The PDK used here is ASAP7 with modified .lib files: the timing, capacitance and power values were changed, while the .lef, .gds and wire RC files are unchanged. All results below are for the modified .lib, and differ from what the original PDK gives.

File: src/rtl/dm_hart_ctl_pkg.sv
// Shared debug-module definitions: hart run-control states and the
// dmcontrol/dmstatus bit positions used by the DMI register file.
package dm_hart_ctl_pkg;

  typedef enum logic [1:0] {
    DM_HC_RUN      = 2'd0,
    DM_HC_HALTED   = 2'd1,
    DM_HC_RES_PEND = 2'd2
  } dm_hc_state_e;

  localparam int unsigned DMCONTROL_HALTREQ      = 31;
  localparam int unsigned DMCONTROL_RESUMEREQ    = 30;
  localparam int unsigned DMCONTROL_ACKHAVERESET = 28;
  localparam int unsigned DMCONTROL_DMACTIVE     = 0;

  localparam int unsigned DMSTATUS_ALLHAVERESET = 19;
  localparam int unsigned DMSTATUS_ANYHAVERESET = 18;
  localparam int unsigned DMSTATUS_ALLRESUMEACK = 17;
  localparam int unsigned DMSTATUS_ANYRESUMEACK = 16;
  localparam int unsigned DMSTATUS_ALLRUNNING   = 11;
  localparam int unsigned DMSTATUS_ANYRUNNING   = 10;
  localparam int unsigned DMSTATUS_ALLHALTED    = 9;
  localparam int unsigned DMSTATUS_ANYHALTED    = 8;

endpackage

File: src/rtl/dm_hart_ctl.sv
// Debug-module side of the single-hart halt/resume handshake: turns dmcontrol
// writes into halt/resume request levels and tracks dmstatus run-state bits.
module dm_hart_ctl
  import dm_hart_ctl_pkg::*;
#(
  parameter int RESUME_TIMEOUT = 1024,
  parameter int CNT_W          = 11
) (
  input  logic clk,
  input  logic rst_n,
  input  logic dmactive,
  input  logic ctl_we,
  input  logic ctl_haltreq,
  input  logic ctl_resumereq,
  input  logic ctl_ackhavereset,
  input  logic hart_halted,
  input  logic hart_reset,
  output logic halt_req,
  output logic resume_req,
  output logic haltreq_q,
  output logic st_halted,
  output logic st_running,
  output logic st_resumeack,
  output logic st_havereset,
  output logic resume_err
);

  // Abort fires on the cycle the count of pending cycles reaches the limit.
  localparam bit               TIMEOUT_EN = (RESUME_TIMEOUT != 0);
  localparam logic [CNT_W-1:0] CNT_LAST   = TIMEOUT_EN ? CNT_W'(RESUME_TIMEOUT - 1) : '0;
  localparam logic [CNT_W-1:0] CNT_MAX    = '1;

  dm_hc_state_e     state_reg, state_next;
  logic [CNT_W-1:0] cnt_reg, cnt_next;
  logic             haltreq_next;
  logic             resumeack_next;
  logic             err_next;
  logic             havereset_next;
  logic             resume_wr;

  assign resume_wr = ctl_we && ctl_resumereq && !ctl_haltreq;

  always_ff @(posedge clk or negedge rst_n) begin
    if (!rst_n) begin
      state_reg <= DM_HC_RUN;
    end else if (!dmactive) begin
      state_reg <= DM_HC_RUN;
    end else begin
      state_reg <= state_next;
    end
  end

  always_comb begin
    state_next     = state_reg;
    cnt_next       = cnt_reg;
    haltreq_next   = haltreq_q;
    resumeack_next = st_resumeack;
    err_next       = resume_err;
    havereset_next = st_havereset;

    if (ctl_we) begin
      haltreq_next = ctl_haltreq;
    end
    if (ctl_we && ctl_ackhavereset) begin
      havereset_next = 1'b0;
    end

    // A hart reset overrides everything, including a same-cycle ack.
    if (hart_reset) begin
      state_next     = DM_HC_RUN;
      cnt_next       = '0;
      havereset_next = 1'b1;
    end else begin
      case (state_reg)
        DM_HC_RUN: begin
          if (hart_halted) begin
            state_next = DM_HC_HALTED;
          end
        end
        DM_HC_HALTED: begin
          if (resume_wr) begin
            state_next     = DM_HC_RES_PEND;
            cnt_next       = '0;
            resumeack_next = 1'b0;
            err_next       = 1'b0;
          end
        end
        DM_HC_RES_PEND: begin
          // Completion takes priority over the timeout on the same cycle.
          if (!hart_halted) begin
            state_next     = DM_HC_RUN;
            cnt_next       = '0;
            resumeack_next = 1'b1;
          end else if (TIMEOUT_EN && (cnt_reg >= CNT_LAST)) begin
            state_next = DM_HC_HALTED;
            cnt_next   = '0;
            err_next   = 1'b1;
          end else if (cnt_reg != CNT_MAX) begin
            cnt_next = cnt_reg + CNT_W'(1);
          end
        end
        default: begin
          state_next = DM_HC_RUN;
          cnt_next   = '0;
        end
      endcase
    end
  end

  always_ff @(posedge clk or negedge rst_n) begin
    if (!rst_n) begin
      cnt_reg      <= '0;
      haltreq_q    <= 1'b0;
      halt_req     <= 1'b0;
      resume_req   <= 1'b0;
      st_halted    <= 1'b0;
      st_running   <= 1'b1;
      st_resumeack <= 1'b0;
      st_havereset <= 1'b1;
      resume_err   <= 1'b0;
    end else if (!dmactive) begin
      cnt_reg      <= '0;
      haltreq_q    <= 1'b0;
      halt_req     <= 1'b0;
      resume_req   <= 1'b0;
      st_halted    <= 1'b0;
      st_running   <= 1'b1;
      st_resumeack <= 1'b0;
      st_havereset <= 1'b1;
      resume_err   <= 1'b0;
    end else begin
      cnt_reg      <= cnt_next;
      haltreq_q    <= haltreq_next;
      halt_req     <= haltreq_next && !hart_reset && (state_next != DM_HC_RES_PEND);
      resume_req   <= (state_next == DM_HC_RES_PEND);
      st_halted    <= (state_next == DM_HC_HALTED);
      st_running   <= (state_next == DM_HC_RUN) && !hart_reset;
      st_resumeack <= resumeack_next;
      st_havereset <= havereset_next;
      resume_err   <= err_next;
    end
  end

endmodule

File: config.mk
export PLATFORM = asap7
export DESIGN_NAME = dm_hart_ctl
export DESIGN_NICKNAME = d
export VERILOG_FILES = /design/src/rtl/dm_hart_ctl_pkg.sv /design/src/rtl/dm_hart_ctl.sv
export SDC_FILE = /design/constraint.sdc
export NUM_CORES = 1
export LEC_CHECK = 0
export BC_NLDM_LIB_FILES = /design/modified/asap7sc7p5t_AO_RVT_FF_nldm_211120.lib /design/modified/asap7sc7p5t_INVBUF_RVT_FF_nldm_220122.lib /design/modified/asap7sc7p5t_OA_RVT_FF_nldm_211120.lib /design/modified/asap7sc7p5t_SIMPLE_RVT_FF_nldm_211120.lib /design/modified/asap7sc7p5t_SEQ_RVT_FF_nldm_220123.lib
export BUFFER_PORTS_ARGS = -buffer_cell BUFx2_ASAP7_75t_R
export CORE_AREA = 1 1 6.9 7.1
export CORNER = BC
export DETAILED_ROUTE_END_ITERATION = 7
export DIE_AREA = 0 0 7.9 8.1
export MAX_ROUTING_LAYER = M5
export SLEW_MARGIN = 20
export SYNTH_ARGS = -nofsm -noshare
export SYNTH_HDL_FRONTEND = slang
export SYNTH_SLANG_ARGS = --single-unit
File: constraint.sdc
# times in ps, capacitances in fF
create_clock -name clk -period 160 [get_ports clk]
set_clock_uncertainty 5 [all_clocks]
set_input_delay 24 -clock clk [delete_from_list [all_inputs] [get_ports clk]]
set_output_delay 24 -clock clk [all_outputs]
set_load 10 [all_outputs]
File: asap7_excerpts/config.mk
# Some lines of asap7/config.mk
# A value set with ?= is a default, which the design's own settings replace.
export DONT_USE_CELLS          = *x1p*_ASAP7* *xp*_ASAP7*
export DONT_USE_CELLS          += SDF* ICG*
export IO_PLACER_H             ?= M4
export IO_PLACER_V             ?= M5
export PLACE_DENSITY ?= 0.60
export MIN_ROUTING_LAYER       ?= M2
export MIN_CLK_ROUTING_LAYER   ?= M4
export MAX_ROUTING_LAYER       ?= M7
File: asap7_excerpts/tech.lef
# Some lines of asap7/lef/asap7_tech_1x_201209.lef
LAYER M2
  TYPE ROUTING ;
  DIRECTION HORIZONTAL ;
  WIDTH 0.018 ;
  PITCH 0.045 0.036 ;
END M2
LAYER M3
  TYPE ROUTING ;
  DIRECTION VERTICAL ;
  PITCH 0.036 ;
  WIDTH 0.018 ;
END M3
LAYER M4
  TYPE ROUTING ;
  DIRECTION HORIZONTAL ;
  PITCH 0.048 ;
  WIDTH 0.024 ;
END M4
LAYER M5
  TYPE ROUTING ;
  DIRECTION VERTICAL ;
  PITCH 0.048 ;
  WIDTH 0.024 ;
END M5
LAYER M6
  TYPE ROUTING ;
  DIRECTION HORIZONTAL ;
  PITCH 0.064 ;
  WIDTH 0.032 ;
END M6
LAYER M7
  TYPE ROUTING ;
  DIRECTION VERTICAL ;
  PITCH 0.064 ;
  WIDTH 0.032 ;
  TYPE ROUTING ;
  DIRECTION VERTICAL ;
END M7
# Some lines of asap7/lef/asap7sc7p5t_28_R_1x_220121a.lef
SITE asap7sc7p5t
  CLASS CORE ;
  SIZE 0.054 BY 0.270 ;
END asap7sc7p5t
File: asap7_excerpts/setRC.tcl
# Some lines of asap7/setRC.tcl
# Resistance in kohm and capacitance in fF, per um of wire. Final timing uses extracted values instead.
set_layer_rc -layer M2 -resistance 4.62311E-02 -capacitance 1.84542E-01
set_layer_rc -layer M3 -resistance 3.63251E-02 -capacitance 1.53955E-01
set_layer_rc -layer M4 -resistance 2.03083E-02 -capacitance 1.89434E-01
set_layer_rc -layer M5 -resistance 1.93005E-02 -capacitance 1.71593E-01
set_layer_rc -layer M6 -resistance 1.18619E-02 -capacitance 1.76146E-01
set_layer_rc -layer M7 -resistance 1.25311E-02 -capacitance 1.47030E-01
set_wire_rc -signal -resistance 3.23151E-02 -capacitance 1.73323E-01
set_wire_rc -clock -resistance 5.13971E-02 -capacitance 1.44549E-01
File: asap7_excerpts/modified/cells.lib
/* modified .lib: these are not the original PDK's values */
/* An excerpt, not the whole library; the values are the modified ones that the flow read. Cells:
   for some kinds of gate, the type with the most total area after synthesis (run 1). Some cells of
   the worst setup path after layout (run 1) are included. Some of that path's arcs have their delay
   table, with only the index points near the path's slews and loads. Of an arc's conditions, only
   those that set its delay on the path are kept. The other tables are samples, cut to their first
   index points. Units and nominal conditions, the same in each file, are given once. Other cells,
   attributes and tables are omitted. */
/* /design/modified/asap7sc7p5t_AO_RVT_FF_nldm_211120.lib (modified) */
library (asap7sc7p5t_AO_RVT_FF_nldm_211120) {
  delay_model : table_lookup;
  capacitive_load_unit (1,ff);
  leakage_power_unit : "1pW";
  time_unit : "1ps";
  voltage_unit : "1V";
  nom_voltage : 0.77;
  lu_table_template (delay_template_7x7_x1) {
    variable_1 : input_net_transition;
    variable_2 : total_output_net_capacitance;
  }
  cell (AO21x2_ASAP7_75t_R) {
    area : 0.10206;
    pin (Y) {
      direction : output;
      function : "(A1 * A2) + (B)";
      max_capacitance : 92.16;
      timing () {
        related_pin : "B";
        timing_sense : positive_unate;
        timing_type : combinational;
        when : "(!A1 * A2)";
        cell_fall (delay_template_7x7_x1) {
          index_1 ("5, 10, 20");
          index_2 ("1.44, 2.88, 5.76");
          values ( \
            "21.0871, 23.9679, 28.7578", \
            "22.3944, 25.2852, 30.0711", \
            "25.0037, 27.8746, 32.6499" \
          );
        }
      }
    }
    pin (A1) {
      direction : input;
      capacitance : 0.551475;
    }
    pin (A2) {
      direction : input;
      capacitance : 0.565647;
    }
    pin (B) {
      direction : input;
      capacitance : 0.565872;
    }
  }
  cell (AOI21x1_ASAP7_75t_R) {
    area : 0.11664;
    leakage_power () {
      value : 184.207;
    }
    pin (Y) {
      direction : output;
      function : "(!A1 * !B) + (!A2 * !B)";
      max_capacitance : 23.04;
    }
    pin (A1) {
      direction : input;
      capacitance : 1.10341;
    }
    pin (A2) {
      direction : input;
      capacitance : 0.969895;
    }
    pin (B) {
      direction : input;
      capacitance : 1.10504;
    }
  }
}
/* /design/modified/asap7sc7p5t_INVBUF_RVT_FF_nldm_220122.lib (modified) */
library (asap7sc7p5t_INVBUF_RVT_FF_nldm_211120) {
  lu_table_template (delay_template_7x7_x1) {
    variable_1 : input_net_transition;
    variable_2 : total_output_net_capacitance;
  }
  cell (BUFx3_ASAP7_75t_R) {
    area : 0.08748;
    leakage_power () {
      value : 237.446;
    }
    pin (Y) {
      direction : output;
      function : "A";
      max_capacitance : 92.16;
    }
    pin (A) {
      direction : input;
      capacitance : 0.534005;
    }
  }
  cell (BUFx6f_ASAP7_75t_R) {
    area : 0.1458;
    pin (Y) {
      direction : output;
      function : "A";
      max_capacitance : 184.32;
      timing () {
        related_pin : "A";
        timing_sense : positive_unate;
        timing_type : combinational;
        cell_fall (delay_template_7x7_x1) {
          index_1 ("10, 20");
          index_2 ("2.88, 5.76");
          values ( \
            "13.4988, 15.1339", \
            "16.605, 18.2655" \
          );
        }
      }
    }
    pin (A) {
      direction : input;
      capacitance : 1.02653;
    }
  }
  cell (INVx1_ASAP7_75t_R) {
    area : 0.04374;
    leakage_power () {
      value : 59.0353;
    }
    pin (Y) {
      direction : output;
      function : "!A";
      max_capacitance : 46.08;
      timing () {
        related_pin : "A";
        timing_sense : negative_unate;
        timing_type : combinational;
        cell_rise (delay_template_7x7_x1) {
          index_1 ("5, 10");
          index_2 ("0.72, 1.44");
          values ( \
            "4.58177, 6.32393", \
            "5.88563, 7.80744" \
          );
        }
      }
    }
    pin (A) {
      direction : input;
      capacitance : 0.581159;
    }
  }
}
/* /design/modified/asap7sc7p5t_OA_RVT_FF_nldm_211120.lib (modified) */
library (asap7sc7p5t_OA_RVT_FF_nldm_211120) {
  lu_table_template (delay_template_7x7_x1) {
    variable_1 : input_net_transition;
    variable_2 : total_output_net_capacitance;
  }
  power_lut_template (power_template_7x7_x1) {
    variable_1 : input_transition_time;
    variable_2 : total_output_net_capacitance;
  }
  cell (OA211x2_ASAP7_75t_R) {
    area : 0.11664;
    pin (Y) {
      direction : output;
      function : "(A1 * B * C) + (A2 * B * C)";
      max_capacitance : 92.16;
      timing () {
        related_pin : "C";
        timing_sense : positive_unate;
        timing_type : combinational;
        when : "(A1 * !A2 * B)";
        cell_rise (delay_template_7x7_x1) {
          index_1 ("10, 20");
          index_2 ("1.44, 2.88");
          values ( \
            "23.9003, 27.1846", \
            "25.4489, 28.716" \
          );
        }
      }
    }
    pin (A1) {
      direction : input;
      capacitance : 0.508696;
    }
    pin (A2) {
      direction : input;
      capacitance : 0.536194;
    }
    pin (B) {
      direction : input;
      capacitance : 0.410796;
    }
    pin (C) {
      direction : input;
      capacitance : 0.420425;
    }
  }
  cell (OAI21x1_ASAP7_75t_R) {
    area : 0.11664;
    leakage_power () {
      value : 194.138;
    }
    pin (Y) {
      direction : output;
      function : "(!A1 * !A2) + (!B)";
      max_capacitance : 46.08;
      timing () {
        related_pin : "A2";
        timing_sense : negative_unate;
        timing_type : combinational;
        cell_rise (delay_template_7x7_x1) {
          index_1 ("5, 10");
          index_2 ("0.72, 1.44, 2.88");
          values ( \
            "8.68964, 10.8305, 15.0413", \
            "10.0285, 12.1997, 16.4292" \
          );
        }
      }
      internal_power () {
        related_pin : "B";
        when : "(!A1 * A2)";
        rise_power (power_template_7x7_x1) {
          index_1 ("5, 10");
          index_2 ("0.72, 1.44");
          values ( \
            "0.372115, 0.37931", \
            "0.363494, 0.367836" \
          );
        }
      }
    }
    pin (A1) {
      direction : input;
      capacitance : 1.16486;
    }
    pin (A2) {
      direction : input;
      capacitance : 1.01418;
    }
    pin (B) {
      direction : input;
      capacitance : 1.29616;
    }
  }
}
/* /design/modified/asap7sc7p5t_SIMPLE_RVT_FF_nldm_211120.lib (modified) */
library (asap7sc7p5t_SIMPLE_RVT_FF_nldm_250407) {
  lu_table_template (delay_template_7x7) {
    variable_1 : input_net_transition;
    variable_2 : total_output_net_capacitance;
  }
  power_lut_template (power_template_7x7) {
    variable_1 : input_transition_time;
    variable_2 : total_output_net_capacitance;
  }
  cell (AND3x1_ASAP7_75t_R) {
    area : 0.08748;
    cell_leakage_power : 103.817;
    leakage_power () {
      value : 103.817;
    }
    pin (Y) {
      direction : output;
      function : "(A * B * C)";
      max_capacitance : 46.08;
      timing () {
        related_pin : "A";
        timing_sense : positive_unate;
        timing_type : combinational;
        cell_rise (delay_template_7x7) {
          index_1 ("5, 10");
          index_2 ("0.72, 1.44");
          values ( \
            "11.5448, 13.4211", \
            "12.4651, 14.331" \
          );
        }
      }
      internal_power () {
        related_pin : "C";
        rise_power (power_template_7x7) {
          index_1 ("5, 10, 20");
          index_2 ("0.72, 1.44, 2.88");
          values ( \
            "0.195548, 0.200858, 0.207266", \
            "0.189781, 0.195035, 0.201463", \
            "0.184432, 0.187868, 0.193594" \
          );
        }
      }
    }
    pin (A) {
      direction : input;
      capacitance : 0.509591;
    }
    pin (B) {
      direction : input;
      capacitance : 0.477709;
    }
    pin (C) {
      direction : input;
      capacitance : 0.503425;
    }
  }
  cell (NAND2x1_ASAP7_75t_R) {
    area : 0.08748;
    cell_leakage_power : 189.859;
    leakage_power () {
      value : 189.859;
    }
    pin (Y) {
      direction : output;
      function : "(!A) + (!B)";
      max_capacitance : 46.08;
      timing () {
        related_pin : "A";
        timing_sense : negative_unate;
        timing_type : combinational;
        cell_rise (delay_template_7x7) {
          index_1 ("5, 10");
          index_2 ("0.72, 1.44, 2.88");
          values ( \
            "8.91818, 11.2208, 15.6967", \
            "10.8031, 13.1194, 17.6258" \
          );
        }
      }
    }
    pin (A) {
      direction : input;
      capacitance : 0.798445;
    }
    pin (B) {
      direction : input;
      capacitance : 0.799607;
    }
  }
  cell (NOR2x1_ASAP7_75t_R) {
    area : 0.08748;
    cell_leakage_power : 99.5442;
    leakage_power () {
      value : 99.5442;
    }
    pin (Y) {
      direction : output;
      function : "(!A * !B)";
      max_capacitance : 46.08;
      timing () {
        related_pin : "A";
        timing_sense : negative_unate;
        timing_type : combinational;
        cell_rise (delay_template_7x7) {
          index_1 ("5, 10");
          index_2 ("0.72, 1.44, 2.88");
          values ( \
            "5.56019, 7.10824, 10.136", \
            "6.55892, 8.15638, 11.1993" \
          );
        }
      }
    }
    pin (A) {
      direction : input;
      capacitance : 0.762608;
    }
    pin (B) {
      direction : input;
      capacitance : 0.772933;
    }
  }
  cell (OR3x1_ASAP7_75t_R) {
    area : 0.08748;
    cell_leakage_power : 179.833;
    leakage_power () {
      value : 179.833;
    }
    pin (Y) {
      direction : output;
      function : "(A) + (B) + (C)";
      max_capacitance : 46.08;
    }
    pin (A) {
      direction : input;
      capacitance : 0.529493;
    }
    pin (B) {
      direction : input;
      capacitance : 0.496681;
    }
    pin (C) {
      direction : input;
      capacitance : 0.523477;
    }
  }
  cell (OR4x2_ASAP7_75t_R) {
    area : 0.11664;
    pin (Y) {
      direction : output;
      function : "(A) + (B) + (C) + (D)";
      max_capacitance : 92.16;
      timing () {
        related_pin : "D";
        timing_sense : positive_unate;
        timing_type : combinational;
        cell_fall (delay_template_7x7) {
          index_1 ("5, 10, 20");
          index_2 ("1.44, 2.88");
          values ( \
            "25.9154, 28.6041", \
            "26.5774, 29.2651", \
            "27.78, 30.4664" \
          );
        }
      }
    }
    pin (A) {
      direction : input;
      capacitance : 0.532132;
    }
    pin (B) {
      direction : input;
      capacitance : 0.497316;
    }
    pin (C) {
      direction : input;
      capacitance : 0.495463;
    }
    pin (D) {
      direction : input;
      capacitance : 0.510069;
    }
  }
  cell (TIEHIx1_ASAP7_75t_R) {
    area : 0.04374;
    cell_leakage_power : 1.72969;
    leakage_power () {
      value : 1.72969;
    }
    pin (H) {
      direction : output;
      function : "1";
    }
  }
  cell (XOR2x2_ASAP7_75t_R) {
    area : 0.16038;
    cell_leakage_power : 383.26;
    leakage_power () {
      value : 383.26;
    }
    pin (Y) {
      direction : output;
      function : "(A * !B) + (!A * B)";
      max_capacitance : 92.16;
      timing () {
        related_pin : "A";
        timing_sense : non_unate;
        timing_type : combinational;
        cell_rise (delay_template_7x7) {
          index_1 ("5, 10");
          index_2 ("1.44, 2.88");
          values ( \
            "29.5733, 32.8831", \
            "31.4519, 34.7669" \
          );
        }
      }
    }
    pin (A) {
      direction : input;
      capacitance : 0.776744;
    }
    pin (B) {
      direction : input;
      capacitance : 0.843757;
    }
  }
}
/* /design/modified/asap7sc7p5t_SEQ_RVT_FF_nldm_220123.lib (modified) */
library (asap7sc7p5t_SEQ_RVT_FF_nldm_220123) {
  lu_table_template (delay_template_7x7) {
    variable_1 : input_net_transition;
    variable_2 : total_output_net_capacitance;
  }
  power_lut_template (passive_power_template_7x1) {
    variable_1 : input_transition_time;
  }
  cell (DFFASRHQNx1_ASAP7_75t_R) {
    area : 0.37908;
    leakage_power () {
      value : 541.506;
    }
    pin (QN) {
      direction : output;
      function : "IQN";
      max_capacitance : 46.08;
      timing () {
        related_pin : "CLK";
        timing_sense : non_unate;
        timing_type : rising_edge;
        cell_fall (delay_template_7x7) {
          index_1 ("10, 20, 40");
          index_2 ("0.72, 1.44, 2.88");
          values ( \
            "31.2048, 34.4219, 39.6015", \
            "33.5026, 36.7146, 41.9013", \
            "36.9057, 40.115, 45.2941" \
          );
        }
      }
    }
    pin (CLK) {
      direction : input;
      capacitance : 0.407553;
      internal_power () {
        when : "(!D * !RESETN * !SETN * !QN)";
        rise_power (passive_power_template_7x1) {
          index_1 ("5, 10, 20");
          values ( \
            "0.197355, 0.194499, 0.191733" \
          );
        }
      }
    }
    pin (D) {
      direction : input;
      capacitance : 0.504977;
    }
    pin (RESETN) {
      direction : input;
      capacitance : 0.650356;
    }
    pin (SETN) {
      direction : input;
      capacitance : 0.943213;
    }
    ff (IQN,IQNN) {
      clear : "!SETN";
      clocked_on : "CLK";
      next_state : "!D";
      preset : "!RESETN";
    }
  }
}
(results with the modified .lib)
### After elaboration in Yosys (flattened, before gate mapping)

Cells that the tools add are included.

* word-level logic and storage cells: 74
* input bits: 9
* bits in registers: 21
* output and inout port bits: 8

* muxes and demuxes: 33
* reductions and logical operators: 13
* equality and inequality tests: 16
* add/subtract/negate cells: 1
* order comparisons: 1

Operator list (count)
* two-way mux 11 bit: 6
* case mux 11 bit (3 select lines): 1
* two-way mux 1 bit: 17
* != test 3 bit (second input constant): 5
* two-way mux 2 bit: 6
* adder 11 x 1 -> 11 bit (second input constant): 1
* >= comparator 11 x 10 -> 1 bit (second input constant): 1
* != test 11 bit (second input constant): 1
* logical AND 1 bit: 6
* != test 3 x 1 -> 1 bit (second input constant): 2
* != test 6 bit (second input constant): 1
* case mux 2 bit (3 select lines): 1
* AND reduction 5 bit: 1
* == test 2 x 1 -> 1 bit (second input constant): 2
* == test 2 bit (second input constant): 2
* logical NOT 2 bit: 2
* != test 2 bit (second input constant): 2
* != test 4 bit (second input constant): 1
* case mux 1 bit (2 select lines): 2
* AND reduction 4 bit: 1
* AND reduction 3 bit: 1
* logical NOT 1 bit: 2

### Longest topological paths before layout

Gate-level depths: netlist (run 1).

* word-level depth: 8
* mapped depth: 6
* gate-level depth less buffers: 5

### Worst setup path after synthesis (run 1)

OpenSTA, ideal clock, no wires.

* path kind: register -> register
* start point: reg, netlist name resume_req
* end point: reg cnt_reg[5]
* library setup time: 12.2 ps
* clock period less this slack: 169.7 ps
* path buffers: 0
* cell stages (with the launch flop): 6
* arrival: 152.5 ps
* data required time: 142.8 ps
* setup slack: -9.7 ps
* path through: DFFASRHQNx1 -> INVx1 -> AND3x1 -> AND3x1 -> AO21x2 -> OA211x2

RTL lines
* end signal: assignment: line dm_hart_ctl.sv:132 `cnt_reg <= cnt_next;`
* end: declaration: line dm_hart_ctl.sv:34 `logic [CNT_W-1:0] cnt_reg, cnt_next;`

### Worst setup path in the final report (run 1)

* start point: reg cnt_reg[3]
* end point: reg cnt_reg[5]

* word-level cells in the longest chain between the ends: 7
* elaborated cells on any way between the ends: 11
* classes of those cells: add/sub (1); order compare (1); eq/ne (2); mux (6); reduce/logical (1)

RTL lines
* adder 11 x 1 -> 11 bit: line dm_hart_ctl.sv:99 `cnt_next = cnt_reg + CNT_W'(1);`
* two-way mux 11 bit: line dm_hart_ctl.sv:98 `end else if (cnt_reg != CNT_MAX) begin`
* two-way mux 11 bit: line dm_hart_ctl.sv:94 `end else if (TIMEOUT_EN && (cnt_reg >= CNT_LAST)) begin`
* two-way mux 11 bit: line dm_hart_ctl.sv:90 `if (!hart_halted) begin`
* case mux 11 bit (3 select lines): line dm_hart_ctl.sv:74 `case (state_reg)`
* two-way mux 11 bit: line dm_hart_ctl.sv:69 `if (hart_reset) begin`
* two-way mux 11 bit: line dm_hart_ctl.sv:121 `end else if (!dmactive) begin`

Several ways; a longest one is shown, not always the timed one. The select of a mux whose other input is x is not followed.
A chain may end at the register's enable or synchronous reset.

### Cells and area after synthesis (run 1), for the excerpt's cell types

Cells by type
* DFFASRHQNx1: count 18, area 6.823 sq um
* OAI21x1: count 7, area 0.816 sq um
* AND3x1: count 7, area 0.612 sq um
* INVx1: count 14, area 0.612 sq um
* AOI21x1: count 5, area 0.583 sq um
* OA211x2: count 5, area 0.583 sq um
* OR3x1: count 5, area 0.437 sq um
* XOR2x2: count 2, area 0.321 sq um
* OR4x2: count 2, area 0.233 sq um
* NOR2x1: count 2, area 0.175 sq um
* AO21x2: count 1, area 0.102 sq um
* BUFx3: count 1, area 0.087 sq um
* NAND2x1: count 1, area 0.087 sq um
* TIEHIx1: count 1, area 0.044 sq um
* types not in the excerpt (10): count 18, area 1.808 sq um
* total: count 89, area 13.326 sq um

### Cell delays on the worst setup path of the routed design (run 1)

Extracted parasitics: loads include the wires, and delays are computed at the effective capacitance, not at the whole load.

* path kind: register -> register
* clock arrival at the launching flip-flop: 31.4 ps

Arc by arc
* DFFASRHQNx1: timing arc CLK to QN, transitions rise to fall, input wire delay 0.0 ps, input slew 20.4 ps, load 1.33 fF, cell delay 36.2 ps
* OR4x2: timing arc D to Y, transitions fall to fall, input wire delay 0.2 ps, input slew 15.0 ps, load 1.43 fF, cell delay 27.1 ps
* AO21x2: timing arc B to Y, transitions fall to fall, input wire delay 0.1 ps, input slew 9.7 ps, load 3.62 fF, cell delay 26.3 ps
* BUFx6f: timing arc A to Y, transitions fall to fall, input wire delay 0.1 ps, input slew 16.0 ps, load 5.47 fF, cell delay 16.7 ps
* OAI21x1: timing arc A2 to Y, transitions fall to rise, input wire delay 0.3 ps, input slew 8.5 ps, load 0.52 fF, cell delay 9.0 ps
* OA211x2: timing arc C to Y, transitions rise to rise, input wire delay 0.0 ps, input slew 11.1 ps, load 0.54 fF, cell delay 22.0 ps

* arrival: 169.5 ps
* data required time: 176.3 ps
* setup slack: 6.7 ps

(results with the modified .lib)
==> results of run 1 <==
==> cell families (layout without fill, tap and decap cells) <==
kind of cell | after synthesis | after routing | synth area share [%]
flip-flops | 18 | 18 | 51.2
AO/OA/AOI/OAI | 25 | 25 | 21.2
other | 1 | 18 | 0.328
AND/OR/NAND/NOR | 26 | 26 | 18.6
buffers and inverters | 17 | 55 | 6.24
XOR/XNOR | 2 | 2 | 2.41
==> critical path, cell delays in order, from the launching register on <==
cell	delay, ps
DFFASRHQNx1	36
OR4x2	27
AO21x2	26
BUFx6f	17
OAI21x1	9
OA211x2	22
==> synthesized netlist by cell type <==
cell type / instances
AND2x2: 3
OR3x1: 5
XOR2x2: 2
INVx2: 1
TIEHIx1: 1
INVx1: 14
DFFASRHQNx1: 18
OAI21x1: 7
BUFx2: 1
AO221x1: 2
NAND2x1: 1
OR2x2: 1
OR4x1: 3
OR2x4: 1
OR4x2: 2
NOR3x1: 1
AO21x1: 4
AND3x1: 7
OA211x2: 5
NOR2x1: 2
AO21x2: 1
OA21x2: 1
AOI21x1: 5
BUFx3: 1
==> final cells by class <==
cell class,instances,area share (%)
Sequential cell,18,36.9
Clock buffer,4,1.81
Tie cell,18,4.25
Timing Repair Buffer,36,16.0
Multi-Input combinational cell,53,30.5
Tap cell,44,6.93
Inverter,15,3.70
==> through the flow <==
| stage | util (%) | area, sq um | hold WS (ps) |
|---|---|---|---|
| 2_1_floorplan | - | 14.1 | -2.15 |
| 3_3_place_gp | 52.2 | 18.1 | 28.9 |
| 3_5_place_dp | 52.2 | 18.1 | 29.7 |
| 4_1_cts | 53.4 | 18.5 | 2.27 |
| 5_1_grt | 53.5 | 18.5 | 1.63 |
| 6_report | 53.5 | 18.5 | 3.22 |
==> layer usage <==
| metal | vias to the layer above | wire length [um] | global-route usage [%] |
|---|---|---|---|
| M1 | 397 | - | - |
| M2 | 548 | 95 | 11.6 |
| M3 | 32 | 126 | 10.3 |
| M4 | 16 | 10 | 1.62 |
| M5 | 0 | 11 | 2.31 |
| M6 | 0 | 0 | - |
| M7 | - | 0 | - |
==> what timing repair did <==
item	4_1_cts	5_1_grt
gates resized for setup	0	1
hold buffers	1	0
hold endpoints to repair	16	0
setup buffers	0	0
setup endpoints to repair	0	2
==> worst max-delay path by stage <==
| stage | start | end | slack (ps) | cells past startpoint |
|---|---|---|---|---|
| 3_3_place_gp | ctl_we | cnt_reg[7] | 2 | 7 |
| 4_1_cts | cnt_reg[2] | cnt_reg[5] | 3 | 5 |
| 3_5_place_dp | ctl_we | cnt_reg[7] | 0.9 | 7 |
| 2_1_floorplan | cnt_reg[4] | cnt_reg[7] | -3 | 4 |
| 6_report | cnt_reg[3] | cnt_reg[5] | 7 | 5 |
| 5_1_grt | st_halted | cnt_reg[2] | 2 | 5 |
==> power by group <==
group          leakage, nW  switching (mW)  total [mW]  internal [mW]
Clock                0.396          0.0463      0.0851         0.0388
Sequential            5.29         0.00129      0.0619         0.0606
Combinational         15.7          0.0268      0.0404         0.0136
Total                 21.4          0.0744       0.187          0.113
==> qor.yml, run 1 <==
clk_pin_slew_ps: 20
dr_total_vias: 993
grt_pass1_vias: 988
clock_path_buffers: 2
io_buffer_count: 16
start_util_pct: 38.5
ys_top_cells_by_area: "DFFASRHQNx1, OAI21x1, AND3x1, INVx1, AOI21x1"
grt_remaining_overflow: 0
die-width_um: 7.90
layout.cells.non_filler: 188
p_leak_nw: 21.4
setup-violations-final: 0
fin_ws_ps: 6.71
worst_ep_arrival_time_ps: 170
ys_types: 24
post_drt_wl_per_cell_um: 1.30
hold_depth: 3
clock_latency_ps: 31
finalPower_mw: 0.187
worstSetupPathType: "reg2reg"
first_iter_violations: 8
status: "complete, no violations"
yosysSeqAreaShare_pct: 51.2
rows: 22
timing.rr.start: "cnt_reg[3]"
reg2reg_depth: 5
synth-seq-cells: 18
die_y_um: 8.10
drtAntennaViolNets: 0
worst_hold_path_type: "in2reg"
max_cap_viol_count: 0
multi_input_area_sq_um: 5.64
syn_to_final_growth_pct: 39.0
drc_errors: 0
die_area_sq_um: 64.0
hold_viol: 0
start_kind: "flip-flop"
viasPerCell: 5.28
worstHoldStart: "hart_halted"
worst_pin_slew_ps: 50.7
largest_reg_flops: 10
grt_pass1_wl_um: 426
cts.sinks: 18
hpwlAfterDp_um: 200
htreeDepth: 1
first_pass_iters: 2
cts_buffers: 3
dp_slack_ps: 0.912
antenna_cells: 0
gp_congestion: 0.549
pwr_density_cell_nw_per_um2: 10100
critical_path_required_ps: 176
relSlewSlack_pct: 84.2
period_share_pct: 95.8
drt-total-wl_um: 244
tns_ps: 0
min_to: "resume_err"
synth_top_area_cell: "DFFASRHQNx1"
min_period_ps: 153
final_common_cell: "BUFx2"
fillers: 192
clock.fmax_mhz: 6520
synth_top_area_share_pct: 51.2
coreArea_sq_um: 34.6
cts-root-buf: "BUFx2"
dp_cells: 183
cts_tree: "built"
drive_gt1_share_pct: 41.0
rsz0062_at_grt: "false"
yosysWarningCount: 1
end_kind: "flip-flop"
grtUsageTotal_pct: 6.84
synth_area_per_cell_sq_um: 0.150
layout.nets: 154
peakVddDrop_v: 0.00547
synth_cells: 89
grt_max_degree: 19
crit_fanout: 7
io_pins: 17
rrSetupSlack_ps: 7
r2r-end: "cnt_reg[5]"
seq_area_sq_um: 6.82
slew_violations: 0
syn_area_sq_um: 13.3
layout_common_cells: "BUFx2, DFFASRHQNx1, TIEHIx1, BUFx3, INVx1"
(Power assumes the default switching activity.)
==> inputs of run 2 (changes only) <==
==> constraint.sdc (replaced) <==
# times in ps, capacitances in fF
create_clock -name clk -period 160 [get_ports clk]
set_clock_uncertainty 5 [all_clocks]
set_input_delay 8 -clock clk [delete_from_list [all_inputs] [get_ports clk]]
set_output_delay 8 -clock clk [all_outputs]
set_load 10 [all_outputs]
(results with the modified .lib)
==> qor.yml, run 2 (synthesized netlist as in run 1, its figures left out) <==
status: "complete, no violations"  # unchanged
hpwlAfterDp_um: 199  # was 200 um
post-cts-setup-buffers: 0  # unchanged
layout_common_cells: "BUFx2, DFFASRHQNx1, TIEHIx1, BUFx3, INVx1"  # unchanged
timing.rr.start: "cnt_reg[3]"  # unchanged
dp_slack_ps: -1.38  # was 0.912 ps
coreArea_sq_um: 34.6  # unchanged
dpl_cell_area_sq_um: 17.8  # was 18.1 sq um
antenna_cells: 0  # unchanged
final_common_cell: "BUFx2"  # unchanged
fin_ws_ps: 3.56  # was 6.71 ps
drive_gt1_share_pct: 43.3  # was 41.0%
use_m2_pct: 10.4  # was 11.6%
worst_pin_slew_ps: 54.2  # was 50.7 ps
worst_ep_arrival_time_ps: 173  # was 170 ps
worst-path-buf-inv: 1  # unchanged
cts_tree: "built"  # unchanged
clock.fmax_mhz: 6390  # was 6520 MHz
post_drt_wl_per_cell_um: 1.27  # was 1.30 um
hold_depth: 4  # was 3
busiest_layer: "M3"  # was M2
cts_buffers: 3  # unchanged
syn_to_final_growth_pct: 41.6  # was 39.0%
viasPerCell: 5.22  # was 5.28
multi_input_area_sq_um: 5.64  # unchanged
path_cells: "OR4x2 -> AO21x2 -> BUFx6f -> OAI21x1 -> OA211x2"  # unchanged
grt_pass1_wl_um: 429  # was 426 um
cts.sinks: 18  # unchanged
htreeDepth: 1  # unchanged
die-width_um: 7.90  # unchanged
dr_total_vias: 1012  # was 993
io_buffer_count: 16  # unchanged
cts-root-buf: "BUFx2"  # unchanged
drc_errors: 0  # unchanged
fillers: 184  # was 192
worstHoldStart: "dmactive"  # was hart_halted
largest_reg_flops: 10  # unchanged
peakVddDrop_v: 0.00467  # was 0.00547 V
slew_violations: 0  # unchanged
grt_max_degree: 19  # unchanged
tns_ps: 0  # unchanged
hold_viol: 0  # unchanged
min_period_ps: 156  # was 153 ps
drt-total-wl_um: 247  # was 244 um
die_y_um: 8.10  # unchanged
rsz0062_at_grt: "false"  # unchanged
grtUsageTotal_pct: 6.87  # was 6.84%
layout.nets: 161  # was 154
slowest_stage: "DFFASRHQNx1"  # unchanged
period_share_pct: 97.8  # was 95.8%
worstSetupPathType: "reg2reg"  # unchanged
critical_path_required_ps: 177  # was 176 ps
drtAntennaViolNets: 0  # unchanged
layout.cells.non_filler: 194  # was 188
max_cap_viol_count: 0  # unchanged
first_iter_violations: 5  # was 8
setup-violations-final: 0  # unchanged
start_util_pct: 38.5  # unchanged
relSlewSlack_pct: 83.1  # was 84.2%
reg2reg_depth: 5  # unchanged
p_leak_nw: 21.6  # was 21.4 nW
crit_fanout: 6  # was 7
rows: 22  # unchanged
end_kind: "flip-flop"  # unchanged
fin_area_sq_um: 18.9  # was 18.5 sq um
r2r-end: "cnt_reg[7]"  # was cnt_reg[5]
m4_usage_pct: 1.82  # was 1.62%
clock_latency_ps: 31  # about the same
io_pins: 17  # unchanged
worst_hold_path_type: "in2reg"  # unchanged
start_kind: "flip-flop"  # unchanged
pwr_density_cell_nw_per_um2: 9180  # was 10100 nW/um^2
min_to: "resume_req"  # was resume_err
grt_pass1_vias: 1030  # was 988
die_area_sq_um: 64.0  # unchanged
cp_top_family: "compound AO/OA/AOI/OAI gates"  # unchanged
cp_slowest_stage_delay_ps: 38  # was 36 ps
m3_usage_pct: 11.1  # was 10.3%
clk_pin_slew_ps: 20  # about the same
gp_congestion: 0.557  # was 0.549
rrSetupSlack_ps: 4  # was 7 ps
first_pass_iters: 2  # unchanged
grt_remaining_overflow: 0  # unchanged
dp_cells: 180  # was 183
seq_area_sq_um: 6.82  # unchanged
clock_path_buffers: 2  # unchanged
run 2: cell types whose count changed in the layout (fill, tap and decap cells not counted):
cell,before,now
BUFx3,18,15
BUFx2,20,30
BUFx4f,1,0
run 2: per-stage QoR:
| step | power (mW) | hold WS [ps] | util, % |
|---|---|---|---|
| floorplan | 0.0863 | -18.1 | - |
| global placement | 0.102 | 13.6 | 51.3 |
| detailed placement | 0.102 | 14.1 | 51.3 |
| CTS | 0.176 | 1.18 | 54.3 |
| global route | 0.181 | 1.57 | 54.5 |
| finish | 0.173 | 1.63 | 54.5 |
run 2: power by group:
group | leakage (nW) | internal [mW] | switching, mW
sequential | 5.29 | 0.0607 | 0.00118
clock | 0.237 | 0.0246 | 0.0428
combinational | 16.1 | 0.0164 | 0.0276
total | 21.6 | 0.102 | 0.0715
run 2: worst max path at each step:
stage          slack (ps)  depth (start not counted)    endpoint       start
6_report                4                          5  cnt_reg[7]  cnt_reg[3]
5_1_grt              0.05                          5  cnt_reg[5]  cnt_reg[3]
4_1_cts               0.7                          5  cnt_reg[5]  cnt_reg[3]
3_5_place_dp           -1                          5  cnt_reg[7]  cnt_reg[3]
3_3_place_gp            1                          5  cnt_reg[7]  cnt_reg[3]
2_1_floorplan          -3                          4  cnt_reg[7]  cnt_reg[4]
run 2: final cells by class:
cell class                      instances  area share, %
Sequential cell                        18           36.2
Clock buffer                            3           1.16
Inverter                               15           3.63
Tie cell                               18           4.17
Multi-Input combinational cell         53           29.9
Tap cell                               44           6.80
Timing Repair Buffer                   43           18.2
run 2: tightest hold or removal path, stage by stage:
cell,delay [ps]
BUFx2,10
BUFx2,15
INVx1,9
NOR3x1,7
run 2: metal layers:
metal  vias up  wire, um  share of wire (%)
M3          35       127                 51
M4          13        16                6.5
M1         410         -                  -
M6           0         0                  0
M7           -         0                  0
M2         554        91                 37
M5           0        11                4.5
run 2: repair_timing:
item | 4_1_cts | 5_1_grt
hold endpoints to repair | 24 | 0
setup endpoints to repair | 3 | 3
hold buffers | 11 | 0
gates resized for setup | 1 | 2
pin swaps | 0 | 0
==> inputs of run 3 (changes only) <==
==> constraint.sdc (replaced) <==
# times in ps, capacitances in fF
create_clock -name clk -period 150 [get_ports clk]
set_clock_uncertainty 5 [all_clocks]
set_input_delay 30 -clock clk [delete_from_list [all_inputs] [get_ports clk]]
set_output_delay 30 -clock clk [all_outputs]
set_load 10 [all_outputs]
(results with the modified .lib)
==> qor.yml, run 3 (synthesized netlist as in run 1, its figures left out) <==
status: "complete, but fails checks"  # was complete, no violations
failed_checks: "setup timing"
critical_path_required_ps: 166  # was 177 ps
syn_to_final_growth_pct: 45.7  # was 41.6%
post_drt_wl_per_cell_um: 1.35  # was 1.27 um
first_iter_violations: 19  # was 5
grt_remaining_overflow: 0  # unchanged
cp_slowest_stage_delay_ps: 36  # was 38 ps
slowest_stage: "DFFASRHQNx1"  # unchanged
path_cells: "OR4x2 -> AO21x2 -> BUFx3 -> OAI21x1 -> OA211x2"  # was OR4x2 -> AO21x2 -> BUFx6f -> OAI21x1 -> OA211x2
fin_ws_ps: -1.72  # was 3.56 ps
start_kind: "flip-flop"  # unchanged
antenna_cells: 0  # unchanged
clock_latency_ps: 31  # about the same
cts_hold_buf: 0  # was 11
gp_congestion: 0.543  # was 0.557
start_util_pct: 38.5  # unchanged
pwr_density_cell_nw_per_um2: 9550  # was 9180 nW/um^2
cts_tree: "built"  # unchanged
layout.nets: 163  # was 161
drive_gt1_share_pct: 44.7  # was 43.3%
grt_pass1_vias: 1025  # was 1030
htreeDepth: 1  # unchanged
dr_total_vias: 1041  # was 1012
cts-root-buf: "BUFx2"  # unchanged
worst_pin_slew_ps: 51.2  # was 54.2 ps
io_buffer_count: 16  # unchanged
crit_fanout: 4  # was 6
die_area_sq_um: 64.0  # unchanged
drc_errors: 0  # unchanged
min_period_ps: 152  # was 156 ps
max_cap_viol_count: 0  # unchanged
wl_m4_um: 14  # was 16 um
p_leak_nw: 24.2  # was 21.6 nW
cp_top_family: "compound AO/OA/AOI/OAI gates"  # unchanged
io_pins: 17  # unchanged
grtUsageTotal_pct: 7.22  # was 6.87%
reg2reg_depth: 5  # unchanged
period_share_pct: 101  # was 97.8%
viasPerCell: 5.31  # was 5.22
worst_ep_arrival_time_ps: 168  # was 173 ps
hpwlAfterDp_um: 217  # was 199 um
die_y_um: 8.10  # unchanged
r2r-end: "cnt_reg[8]"  # was cnt_reg[7]
cts.sinks: 18  # unchanged
drt-total-wl_um: 265  # was 247 um
end_kind: "flip-flop"  # unchanged
slew_violations: 0  # unchanged
cts_buffers: 3  # unchanged
layout_common_cells: "BUFx3, DFFASRHQNx1, TIEHIx1, BUFx2, INVx1"  # was BUFx2, DFFASRHQNx1, TIEHIx1, BUFx3, INVx1
clk_pin_slew_ps: 20  # about the same
worst_hold_path_type: "in2async"  # was in2reg
die-width_um: 7.90  # unchanged
grt_pass1_wl_um: 445  # was 429 um
finalPower_mw: 0.185  # was 0.173 mW
final_common_cell: "BUFx3"  # was BUFx2
drt-m2-wl_um: 94  # was 91 um
rrSetupSlack_ps: -2  # was 4 ps
first_pass_iters: 2  # unchanged
clock.fmax_mhz: 6590  # was 6390 MHz
worst-path-buf-inv: 1  # unchanged
setup-violations-final: 5  # was 0
coreArea_sq_um: 34.6  # unchanged
peakVddDrop_v: 0.00667  # was 0.00467 V
relSlewSlack_pct: 84.0  # was 83.1%
clock_path_buffers: 2  # unchanged
route.m3.wl_um: 143  # was 127 um
grt_max_degree: 19  # unchanged
largest_reg_flops: 10  # unchanged
final_util_pct: 56.1  # was 54.5%
rsz0062_at_grt: "true"  # was false
timing.rr.start: "cnt_reg[3]"  # unchanged
top_layer: "M5"  # unchanged
hold_viol: 0  # unchanged
rows: 22  # unchanged
worstSetupPathType: "reg2reg"  # unchanged
drtAntennaViolNets: 0  # unchanged
[run 3: cell count changes in the layout (fill, tap and decap cells not counted), sizes merged]
cell,delta
BUF,+2
[run 3: layout make-up]
| class | count | area [sq um] |
|---|---|---|
| tie | 18 | 0.787 |
| timing repair buffer | 45 | 3.97 |
| sequential | 18 | 6.82 |
| tap | 44 | 1.28 |
| multi-input combinational | 53 | 5.64 |
| clock buffer | 3 | 0.219 |
| fill | 196 | 15.2 |
| inverter | 15 | 0.700 |
[run 3: how the worst max path moves through the flow]
stage	start	to	slack [ps]	cells after the start
after floorplan	cnt_reg[4]	cnt_reg[7]	-13	4
after detailed placement	ctl_we	cnt_reg[7]	-16	7
after global placement	ctl_we	cnt_reg[7]	-15	7
after global routing	cnt_reg[3]	cnt_reg[7]	-5	5
final	cnt_reg[3]	cnt_reg[8]	-2	5
after CTS	cnt_reg[3]	cnt_reg[6]	-1	5
[run 3: repair_timing]
item | in CTS | in global routing
pin swaps | 5 | 3
setup buffers | 3 | 0
setup endpoints to repair | 8 | 9
gates resized for setup | 5 | 5
endpoints found under the hold margin | 0 | 0
[run 3: routing by layer]
metal  up-vias  GRT usage, %
M7           -             -
M6           0             -
M5           0          2.44
M4          16          1.48
M3          36          11.4
M2         575          11.8
M1         414             -
[run 3: where the power goes]
part	internal, mW	switching [mW]
Combinational	0.0169	0.0292
Clock	0.0262	0.0471
Sequential	0.0647	0.00125
Total	0.108	0.0776
[run 3: stage by stage]
stage	hold slack [ps]	std cells	cell area (sq um)	setup TNS [ps]	setup WS [ps]
6_report	2.00	196	19.4	-5.98	-1.72
5_1_grt	1.17	196	19.4	-17.5	-4.53
4_1_cts	2.15	196	19.3	-4.88	-1.39
3_5_place_dp	28.8	190	18.7	-98.5	-16.2
3_3_place_gp	28.8	190	18.7	-91.7	-14.6
2_1_floorplan	3.85	106	14.1	-53.4	-13.4
